==> src/rtl/io_cnt_pkg.sv <==
// Shared definitions for the I/O-queue counter dump collector.
// Latency: n/a (constants, types and elaboration-time helpers only).
// Backpressure: n/a.
package io_cnt_pkg;

    // Counter type codes carried in the 2-bit type field of each record
    localparam logic [1:0] CNT_STALL = 2'd0;
    localparam logic [1:0] CNT_READ  = 2'd1;
    localparam logic [1:0] CNT_EMPTY = 2'd2;
    localparam logic [1:0] CNT_FULL  = 2'd3;

    // Port numbering used by the leaves: inputs start at 2, outputs at 9, stall is port 0
    localparam int OUTPUT_PORT_MIN_NUM = 9;
    localparam int INPUT_PORT_BASE     = 2;

    typedef enum logic [0:0] {
        ST_IDLE = 1'b0,
        ST_RECV = 1'b1
    } coll_state_e;

    // Stored record is {leaf, port, type, val}
    function automatic int calc_rec_w(input int leaf_bits, input int port_bits,
                                      input int payload_bits);
        return leaf_bits + port_bits + 2 + payload_bits;
    endfunction

    // Input queues report read/empty/full, output queues report full/empty
    function automatic int calc_expected(input int in_ports, input int out_ports,
                                         input int stall_cnt);
        return in_ports * 3 + out_ports * 2 + stall_cnt;
    endfunction

endpackage

==> src/rtl/cnt_rec_fifo.sv <==
// First-word-fall-through record buffer; head entry drives rd_dat combinationally.
// Latency: a word pushed at edge t is visible on rd_dat from t+1 when the buffer was empty.
// Backpressure: a push while full is accepted only if a pop happens in the same cycle.
//
// Ports: clk_user, reset_user_n (async active-low); push/wr_dat write side;
//        pop/rd_dat read side (rd_dat is 0 while empty); full, empty, level status.
module cnt_rec_fifo #(
    parameter int WIDTH = 8,
    parameter int DEPTH = 16
) (
    input  logic                   clk_user,
    input  logic                   reset_user_n,
    input  logic                   push,
    input  logic [WIDTH-1:0]       wr_dat,
    input  logic                   pop,
    output logic [WIDTH-1:0]       rd_dat,
    output logic                   full,
    output logic                   empty,
    output logic [$clog2(DEPTH):0] level
);
    localparam int AW = $clog2(DEPTH);

    logic [WIDTH-1:0] mem [DEPTH];
    logic [AW:0]      wr_ptr;
    logic [AW:0]      rd_ptr;
    logic             do_push;
    logic             do_pop;

    assign do_pop  = pop && !empty;
    assign do_push = push && (!full || do_pop);

    // Pointers carry one wrap bit so full and empty are distinguishable
    always_ff @(posedge clk_user or negedge reset_user_n) begin
        if (!reset_user_n) begin
            wr_ptr <= '0;
            rd_ptr <= '0;
        end else begin
            if (do_push) wr_ptr <= wr_ptr + 1'b1;
            if (do_pop)  rd_ptr <= rd_ptr + 1'b1;
        end
    end

    // Storage needs no reset: rd_dat is masked while empty
    always_ff @(posedge clk_user) begin
        if (do_push) mem[wr_ptr[AW-1:0]] <= wr_dat;
    end

    assign level  = wr_ptr - rd_ptr;
    assign empty  = (wr_ptr == rd_ptr);
    assign full   = (wr_ptr[AW] != rd_ptr[AW]) && (wr_ptr[AW-1:0] == rd_ptr[AW-1:0]);
    assign rd_dat = empty ? '0 : mem[rd_ptr[AW-1:0]];

endmodule

==> src/rtl/io_queue_cnt_collector.sv <==
// Captures per-leaf counter dump streams as frames, buffers records for host readout.
// Latency: record visible on rd_* one cycle after capture; frame_done one cycle after last record.
// Backpressure: none toward the leaf; records arriving while the buffer is full are dropped and counted.
//
// Ports: clk_user, reset_user_n (async active-low); cnt_* record input stream;
//        rd_valid/rd_ready/rd_* FWFT host read port, fifo_level occupancy;
//        frame_done/frame_err/frame_leaf/frame_rec_cnt last-frame report; drop_cnt total drops.
module io_queue_cnt_collector
    import io_cnt_pkg::*;
#(
    parameter int NUM_LEAF_BITS = 6,
    parameter int NUM_PORT_BITS = 4,
    parameter int PAYLOAD_BITS  = 32,
    parameter int NUM_IN_PORTS  = 7,
    parameter int NUM_OUT_PORTS = 7,
    parameter int STALL_CNT     = 0,
    parameter int FIFO_DEPTH    = 64
) (
    input  logic                         clk_user,
    input  logic                         reset_user_n,
    input  logic                         cnt_valid,
    input  logic [NUM_LEAF_BITS-1:0]     cnt_leaf,
    input  logic [NUM_PORT_BITS-1:0]     cnt_port,
    input  logic [1:0]                   cnt_type,
    input  logic [PAYLOAD_BITS-1:0]      cnt_val,
    output logic                         rd_valid,
    input  logic                         rd_ready,
    output logic [NUM_LEAF_BITS-1:0]     rd_leaf,
    output logic [NUM_PORT_BITS-1:0]     rd_port,
    output logic [1:0]                   rd_type,
    output logic [PAYLOAD_BITS-1:0]      rd_val,
    output logic [$clog2(FIFO_DEPTH):0]  fifo_level,
    output logic                         frame_done,
    output logic                         frame_err,
    output logic [NUM_LEAF_BITS-1:0]     frame_leaf,
    output logic [7:0]                   frame_rec_cnt,
    output logic [15:0]                  drop_cnt
);
    localparam int REC_W    = calc_rec_w(NUM_LEAF_BITS, NUM_PORT_BITS, PAYLOAD_BITS);
    localparam int EXPECTED = calc_expected(NUM_IN_PORTS, NUM_OUT_PORTS, STALL_CNT);

    coll_state_e              state;
    coll_state_e              state_nxt;
    logic [7:0]               rec_cnt;
    logic [NUM_LEAF_BITS-1:0] leaf_cap;
    logic                     mismatch;
    logic                     drop_seen;

    logic                     fifo_full;
    logic                     fifo_empty;
    logic                     push;
    logic                     pop;
    logic                     drop;
    logic [REC_W-1:0]         wr_dat;
    logic [REC_W-1:0]         rd_dat;

    // A pop frees a slot in the same cycle, so a full buffer still accepts a record then
    assign pop    = rd_valid && rd_ready;
    assign push   = cnt_valid && (!fifo_full || pop);
    assign drop   = cnt_valid && fifo_full && !pop;
    assign wr_dat = {cnt_leaf, cnt_port, cnt_type, cnt_val};

    cnt_rec_fifo #(
        .WIDTH (REC_W),
        .DEPTH (FIFO_DEPTH)
    ) u_fifo (
        .clk_user     (clk_user),
        .reset_user_n (reset_user_n),
        .push         (push),
        .wr_dat       (wr_dat),
        .pop          (pop),
        .rd_dat       (rd_dat),
        .full         (fifo_full),
        .empty        (fifo_empty),
        .level        (fifo_level)
    );

    assign rd_valid = !fifo_empty;
    assign {rd_leaf, rd_port, rd_type, rd_val} = rd_dat;

    always_ff @(posedge clk_user or negedge reset_user_n) begin
        if (!reset_user_n) state <= ST_IDLE;
        else               state <= state_nxt;
    end

    // A contiguous high run of cnt_valid is one frame
    always_comb begin
        state_nxt = state;
        case (state)
            ST_IDLE: if (cnt_valid)  state_nxt = ST_RECV;
            ST_RECV: if (!cnt_valid) state_nxt = ST_IDLE;
            default: state_nxt = ST_IDLE;
        endcase
    end

    always_ff @(posedge clk_user or negedge reset_user_n) begin
        if (!reset_user_n) begin
            rec_cnt       <= '0;
            leaf_cap      <= '0;
            mismatch      <= 1'b0;
            drop_seen     <= 1'b0;
            frame_done    <= 1'b0;
            frame_err     <= 1'b0;
            frame_leaf    <= '0;
            frame_rec_cnt <= '0;
            drop_cnt      <= '0;
        end else begin
            frame_done <= 1'b0;
            if (drop && (drop_cnt != 16'hFFFF)) drop_cnt <= drop_cnt + 16'd1;
            case (state)
                ST_IDLE: begin
                    if (cnt_valid) begin
                        rec_cnt   <= 8'd1;
                        leaf_cap  <= cnt_leaf;
                        mismatch  <= 1'b0;
                        drop_seen <= drop;
                    end
                end
                ST_RECV: begin
                    if (cnt_valid) begin
                        if (rec_cnt != 8'hFF) rec_cnt <= rec_cnt + 8'd1;
                        if (cnt_leaf != leaf_cap) mismatch <= 1'b1;
                        if (drop) drop_seen <= 1'b1;
                    end else begin
                        frame_done    <= 1'b1;
                        frame_leaf    <= leaf_cap;
                        frame_rec_cnt <= rec_cnt;
                        frame_err     <= (32'(rec_cnt) != EXPECTED) || mismatch || drop_seen;
                    end
                end
                default: ;
            endcase
        end
    end

endmodule
==> config.mk <==
export PLATFORM = asap7
export DESIGN_NAME = io_queue_cnt_collector
export DESIGN_NICKNAME = d
export VERILOG_FILES = /design/src/rtl/io_cnt_pkg.sv /design/src/rtl/cnt_rec_fifo.sv /design/src/rtl/io_queue_cnt_collector.sv
export SDC_FILE = /design/constraint.sdc
export NUM_CORES = 2
export LEC_CHECK = 0
export BUFFER_PORTS_ARGS = -buffer_cell BUFx4_ASAP7_75t_R
export CORE_MARGIN = 1.5
export CORE_UTILIZATION = 68
export CORNER = WC
export CTS_CLUSTER_DIAMETER = 40
export DETAILED_ROUTE_END_ITERATION = 8
export PLACE_DENSITY = 0.87
export SETUP_SLACK_MARGIN = 40.0
export SLEW_MARGIN = 20
export SYNTH_ARGS = -nofsm -noshare
export SYNTH_HDL_FRONTEND = slang
export SYNTH_SLANG_ARGS = --single-unit
==> constraint.sdc <==
# times in ps, capacitances in fF
create_clock -name clk_user -period 1894 [get_ports clk_user]
set_clock_uncertainty 15 [all_clocks]
set_input_delay 189.4 -clock clk_user [delete_from_list [all_inputs] [get_ports clk_user]]
set_output_delay 189.4 -clock clk_user [all_outputs]
set_load 1 [all_outputs]
## After elaboration in Yosys (flattened, before gate mapping)

Memory sizes are Yosys's and may differ from the RTL's.
Index checks and enable logic that the tools add are counted.

| cells by class | value |
|---|---|
| add/sub/neg operators | 5 |
| magnitude comparators | 0 |
| shift-type cells | 0 |
| $mul | 0 |
| divide/modulo/power cells | 0 |
| equality and inequality tests | 12 |
| bitwise logic cells | 2 |
| reductions and logical operators | 20 |
| multiplexer cells | 18 |

Operator list:

| cell | count |
|---|---|
| $mux W44 | 1 |
| $mux W8 | 3 |
| $add A16 B1 Y16 const B | 1 |
| $ne A16 B16 Y1 const B | 1 |
| $pmux W8 S2 | 1 |
| $add A7 B1 Y7 const B | 2 |
| $mux W1 | 11 |
| $reduce_and A3 Y1 | 3 |
| $add A8 B1 Y8 const B | 1 |
| $logic_and A1 B1 Y1 | 8 |
| $ne A8 B6 Y1 const B | 1 |
| $ne A8 B8 Y1 const B | 1 |
| $eq A7 B7 Y1 | 1 |
| $sub A7 B7 Y7 | 1 |
| $eq A6 B6 Y1 | 1 |
| $ne A2 B1 Y1 const B | 3 |
| $ne A6 B6 Y1 | 1 |
| $logic_or A1 B1 Y1 | 4 |
| $ne A2 B2 Y1 const B | 2 |
| $pmux W1 S2 | 2 |
| $reduce_and A2 Y1 | 2 |
| $logic_not A1 Y1 | 3 |
| $not A1 Y1 | 2 |
| $ne A1 B1 Y1 | 1 |

| word-level totals | value |
|---|---|
| bits in read-only memories | 0 |
| bits in writable memories | 2816 |
| memories kept | 1 |
| output and inout port bits | 84 |
| word-level logic and storage cells | 70 |
| bits in latches | 0 |
| register bits | 63 |
| input port bits | 48 |

Memory list:

| memory | depth | bits a word | read ports | clocked after memory_dff | write ports | RTL line | RTL |
|---|---|---|---|---|---|---|---|
| u_fifo.mem | 64 | 44 | 1 | 0 | 1 | cnt_rec_fifo.sv:23 | `logic [WIDTH-1:0] mem [DEPTH];` |

## Depth between registers and ports, before layout

| logic depth | value |
|---|---|
| depth after elaboration | 8 |
| mapped depth | 12 |
| mapped depth without buffers | 8 |

## Modules after synthesis

From an unflattened synthesis, not the netlist that was laid out.

| second synthesis, totals | value |
|---|---|
| cells, all modules | 14389 |
| area, all modules | 1902.238 µm² |

By module, submodules not included:

| module | cells each | sequential area each (µm²) | instances | area an instance (µm²) |
|---|---|---|---|---|
| cnt_rec_fifo | 14148 | 826.453 | 1 | 1866.604 |
| io_queue_cnt_collector | 241 | 18.575 | 1 | 35.634 |

## Worst setup path before layout

No wires, ideal clock.

| path | value |
|---|---|
| path kind | reg-to-output |
| start point | register u_fifo.wr_ptr[1] |
| end point | output rd_val[12] |
| cell stages (with the launch flop) | 11 |
| data required time | 1689.6 ps |
| data arrival time | 563.8 ps |
| path slack | 1125.8 ps |
| buffers on the path | 4 |
| cell sequence | DFFASRHQNx1 BUFx3 XOR2x2 OR4x2 OR4x1 BUFx2 AND2x2 INVx1 BUFx3 BUFx3 OAI22x1 |

| between the ends | value |
|---|---|
| word-level cells in the longest chain between the ends | 2 |

RTL lines:

| element | RTL line | RTL |
|---|---|---|
| start: declaration | cnt_rec_fifo.sv:24 | `logic [AW:0] wr_ptr;` |
| start signal: assignment | cnt_rec_fifo.sv:38 | `if (do_push) wr_ptr <= wr_ptr + 1'b1;` |
| $eq A7 B7 Y1 | cnt_rec_fifo.sv:49 | `assign empty = (wr_ptr == rd_ptr);` |
| $mux W44 | cnt_rec_fifo.sv:51 | `assign rd_dat = empty ? '0 : mem[rd_ptr[AW-1:0]];` |
| end: declaration | io_queue_cnt_collector.sv:31 | `output logic [PAYLOAD_BITS-1:0] rd_val,` |

Every way passes these cells.

## Worst setup path after layout

| path | value |
|---|---|
| start point | register u_fifo.rd_ptr[1] |
| end point | output rd_val[9] |

| between the ends | value |
|---|---|
| word-level cells in the longest chain between the ends | 2 |
| elaborated cells on any way between the ends | 3 |
| those cells by class | 1 x eq/ne; 1 x mux; 1 x memory |

RTL lines:

| element | RTL line | RTL |
|---|---|---|
| start: declaration | cnt_rec_fifo.sv:25 | `logic [AW:0] rd_ptr;` |
| start signal: assignment | cnt_rec_fifo.sv:39 | `if (do_pop) rd_ptr <= rd_ptr + 1'b1;` |
| $mem_v2 Z64 W44 or $eq A7 B7 Y1 (tied branches) | -- |  |
| $mux W44 * | cnt_rec_fifo.sv:51 |  |

Mark *: on every way between the ends. The rest lies on a longest branch, timed or not.

==> out/qor.csv <==
stage,metric,value,unit
global_route,maximum number of pins on one net before global-route repair,99,
power_and_ir_drop,Logic pwr share,38.4,%
detailed_routing,count of antenna-violating nets left after detailed routing,0,
clock_tree,total CTS buffers,162,
detailed_routing,Total Wirelength,46.9,mm
critical_path,Worst Path Arrival,1287,ps
sta,worst max-slew margin expressed relative to the limit,-11.7,%
power_and_ir_drop,leakage power summed over all cells,22700,nW
floorplan,vertical die dimension,55.4,um
flow_run,number of max-capacitance violations reported,0,
yosys,register bit count reported by yosys,2879,
critical_path,classification of the worst setup path,register to primary output,
place,half-perimeter wire length after detailed placement,27.1,mm
clock_tree,post-CTS setup-driven buffer insertion count,0,
yosys,area share of the leading cell type in the synthesized netlist,44.0,%
sta,Highest Clock Rate,0.671,GHz
detailed_routing,total vias in the final route,128000,
final_layout,proportion of layout cells with a drive suffix above 1,19.4,%
yosys,most frequent cells after synthesis,"AO21x1_ASAP7_75t_R, NOR2x1_ASAP7_75t_R, DFFHQNx1_ASAP7_75t_R",
power_and_ir_drop,clock power share,17.9,%
sta,unrepaired setup endpoints after global routing,no,
global_route,combined global-route utilization of all metal layers,17.5,%
critical_path,Crit path top cell by count,OA211x2_ASAP7_75t_R,
yosys,number of instances in the synthesized netlist,14200,
yosys,cell type with the largest total area after synthesis,DFFHQNx1_ASAP7_75t_R,
yosys,mean area per synthesized cell,0.131,um^2
critical_path,"Largest stage delay, worst path",139,ps
yosys,fraction of registers with async set/reset,2.19,%
yosys,warnings from Yosys,1,
global_route,grt total ovfl,0,
clock_tree,Clock Root Buffer,BUFx16f_ASAP7_75t_R,
power_and_ir_drop,Pwr Density,3700,nW/um^2
critical_path,launching element type of the critical path,register,
min_path,HP Class,input pin to async pin,
power_and_ir_drop,Net Sw Frac,29.9,%
status,violations in the final reports,slew limit,
yosys,cell area after technology mapping,1870,um^2
sta,total of endpoints with negative setup slack in the final report,0,
detailed_routing,Vias per Instance,9.08,
final_layout,diodes inserted,0,
clock_tree,deepest level of the CTS H-tree,4,
sta,share of the clock period used by the worst path,78.7,%
critical_path,cells along the critical path,"BUFx3, INVx3, AND2x2, BUFx6f, BUFx5, OA211x2, OR4x1, OA21x2, OA211x2, OAI22x1, BUFx4",
floorplan,num ports,132,
final_layout,post-layout net count,13500,
sta,min setup slack post-route,403,ps
clock_tree,cells resized by post-CTS repair,0,
sta,"Hold Violations, Final",0,
power_and_ir_drop,"IR drop worst, VDD",1.80,mV
critical_path,largest fanout on the critical path,85,
floorplan,area of the core,2730,um^2
critical_path,critical path data required time,1690,ps
sta,post-route setup TNS,0,ps
power_and_ir_drop,Total Power Consumption,7.08,mW
status,status,"complete, but fails checks",
detailed_routing,number of design rule violations left after detail routing,0,
clock_tree,register clock-pin slew on the reported worst setup and hold paths,23,ps
clock_tree,TritonCTS clock tree,built,
yosys,top-count cell post-synth,AO21x1_ASAP7_75t_R,
place,routability-driven placement congestion ratio,0.600,
yosys,leading cell types by total area after synthesis,"DFFHQNx1_ASAP7_75t_R, AO21x1_ASAP7_75t_R, NOR2x1_ASAP7_75t_R, AND2x2_ASAP7_75t_R, BUFx2_ASAP7_75t_R",
place,port buffer count,131,
critical_path,slowest cell on the critical path,DFFASRHQNx1_ASAP7_75t_R,
power_and_ir_drop,cell internal pwr,4.94,mW
detailed_routing,1st-iter DRT viols,3777,
detailed_routing,drt wl/cell,3.33,um
clock_tree,CTS Sinks,2879,
floorplan,total die area,3070,um^2
clock_tree,latest clock arrival within the worst-skew pair,174,ps
yosys,"Top FF cell, synth",DFFHQNx1_ASAP7_75t_R,
clock_tree,number of buffers inserted for hold repair after clock tree synthesis,0,
place,Setup WS pre-CTS,672,ps
detailed_routing,Detailed Routing Iterations Pass 1,6,
global_route,wire length of the first global-routing pass,67.7,mm
sta,crit path time final,1491,ps
clock_tree,largest buffer count on any clock path,4,
yosys,Yosys cell types,44,
power_and_ir_drop,net switching power,2.12,mW
power_and_ir_drop,Seq pwr share,43.6,%
critical_path,capturing element type of the critical path,primary output,
final_layout,Layout Utilization,70.1,%
sta,transition time at the pin with the least slew margin,357,ps
global_route,vias in the first global route,113000,
floorplan,width of the die,55.4,um
final_layout,P&R area growth vs syn,2.40,%
yosys,portion of the post-synthesis area used by sequential elements,45.2,%
floorplan,Site Rows,193,
sta,Max Slew Vio Count,113,
floorplan,Initial Util,68.4,%
[metal layers]
| metal | track usage (%) | wire [um] | vias to the layer above |
|---|---|---|---|
| M1 | - | - | 46200 |
| M2 | 40.5 | 14200 | 68900 |
| M3 | 35.5 | 22400 | 12000 |
| M4 | 6.07 | 8880 | 1072 |
| M5 | 3.48 | 1420 | 26 |
| M6 | 0.00199 | 12 | 8 |
| M7 | 0.0767 | 30 | - |
[per-stage QoR]
step	cells	hold slack (ps)	cell area (um^2)
floorplan	14300	64.0	1870
global placement	13800	67.1	1810
detailed placement	13800	68.8	1820
CTS	14100	12.1	1900
global route	14100	17.4	1910
finish	14100	30.3	1910
[kinds of logic (layout without fill, tap and decap cells)]
logic type,Yosys count,count (layout),synth area share (%)
xor+xnor,41,41,0.353
flops,2879,2879,45.2
compound gates,5059,5059,26.1
buf+inv,1648,875,6.40
simple gates,4610,4610,21.8
fa+ha+maj,9,9,0.0671
other cells,1,63,0.00234
[worst paths after layout]
kind / startpoint / depth (start not counted) / slack, ps / end
hold reg to reg: drop_seen / 1 / 68 / drop_seen
hold / removal: reset_user_n / 2 / 30 / frame_leaf[1]
min in group clk_user: cnt_valid / 1 / 34 / state
setup / recovery: u_fifo.rd_ptr[1] / 11 / 403 / rd_val[9]
max in group asynchronous: reset_user_n / 4 / 1692 / u_fifo.rd_ptr[1]
setup reg to reg: u_fifo.rd_ptr[2] / 10 / 738 / u_fifo.mem[60][5]
[sequential cells by signal, indices dropped and copies added (netlist names)]
signal	flops
u_fifo.rd_ptr	7
frame_rec_cnt	8
rec_cnt	8
drop_cnt	16
frame_err	1
leaf_cap	6
state	1
frame_done	1
frame_leaf	6
u_fifo.wr_ptr	7
drop_seen	1
mismatch	1
u_fifo.mem	2816
[final cells by class]
class / count / area (um^2)
well taps: 581 / 16.9
clock inverters: 26 / 2.60
repair buffers: 403 / 49.7
inverters: 196 / 8.72
multi-input cells: 9719 / 903
fillers: 12100 / 817
clock buffers: 250 / 83.7
flip-flops and latches: 2879 / 845
tie cells: 63 / 2.76
[worst max-delay path, delay by kind of cell, from the launching register on]
family | cells | cell delay [ps]
buffers and inverters | 5 | 455
AO/OA/AOI/OAI | 4 | 216
AND/OR/NAND/NOR | 2 | 173
flip-flops | 1 | 139
[power groups by stage]
stage	clock, mW	combinational [mW]	sequential, mW
finish	1.27	2.72	3.09
global route	1.30	2.82	3.12
CTS	1.26	2.67	3.08
detailed placement	0	2.65	3.13
global placement	0	2.61	3.11
floorplan	0	2.30	3.07
[cells in the final DEF (no fill, tap or decap), types with 9 or more instances in the layout]
cell / count
BUFx6f_ASAP7_75t_R: 22
BUFx24_ASAP7_75t_R: 158
BUFx4_ASAP7_75t_R: 131
BUFx5_ASAP7_75t_R: 86
AND4x1_ASAP7_75t_R: 11
OR3x1_ASAP7_75t_R: 61
OR4x1_ASAP7_75t_R: 105
DFFASRHQNx1_ASAP7_75t_R: 63
OA211x2_ASAP7_75t_R: 342
BUFx2_ASAP7_75t_R: 96
AO222x2_ASAP7_75t_R: 17
AO33x2_ASAP7_75t_R: 18
AO22x1_ASAP7_75t_R: 365
BUFx3_ASAP7_75t_R: 42
DFFHQNx1_ASAP7_75t_R: 2816
BUFx16f_ASAP7_75t_R: 45
AOI21x1_ASAP7_75t_R: 11
AND3x1_ASAP7_75t_R: 56
INVx1_ASAP7_75t_R: 189
TIEHIx1_ASAP7_75t_R: 63
BUFx12f_ASAP7_75t_R: 9
AO21x1_ASAP7_75t_R: 3912
AO21x2_ASAP7_75t_R: 40
OAI21x1_ASAP7_75t_R: 41
INVx3_ASAP7_75t_R: 18
OA33x2_ASAP7_75t_R: 39
XOR2x2_ASAP7_75t_R: 16
AO221x1_ASAP7_75t_R: 126
OAI22x1_ASAP7_75t_R: 22
OA21x2_ASAP7_75t_R: 85
OR2x2_ASAP7_75t_R: 151
AND2x4_ASAP7_75t_R: 37
NOR2x1_ASAP7_75t_R: 2839
AND2x2_ASAP7_75t_R: 1127
OA22x2_ASAP7_75t_R: 24
BUFx10_ASAP7_75t_R: 29
NAND2x1_ASAP7_75t_R: 219
XNOR2x2_ASAP7_75t_R: 24
BUFx4f_ASAP7_75t_R: 33
(Power assumes the default switching activity.)
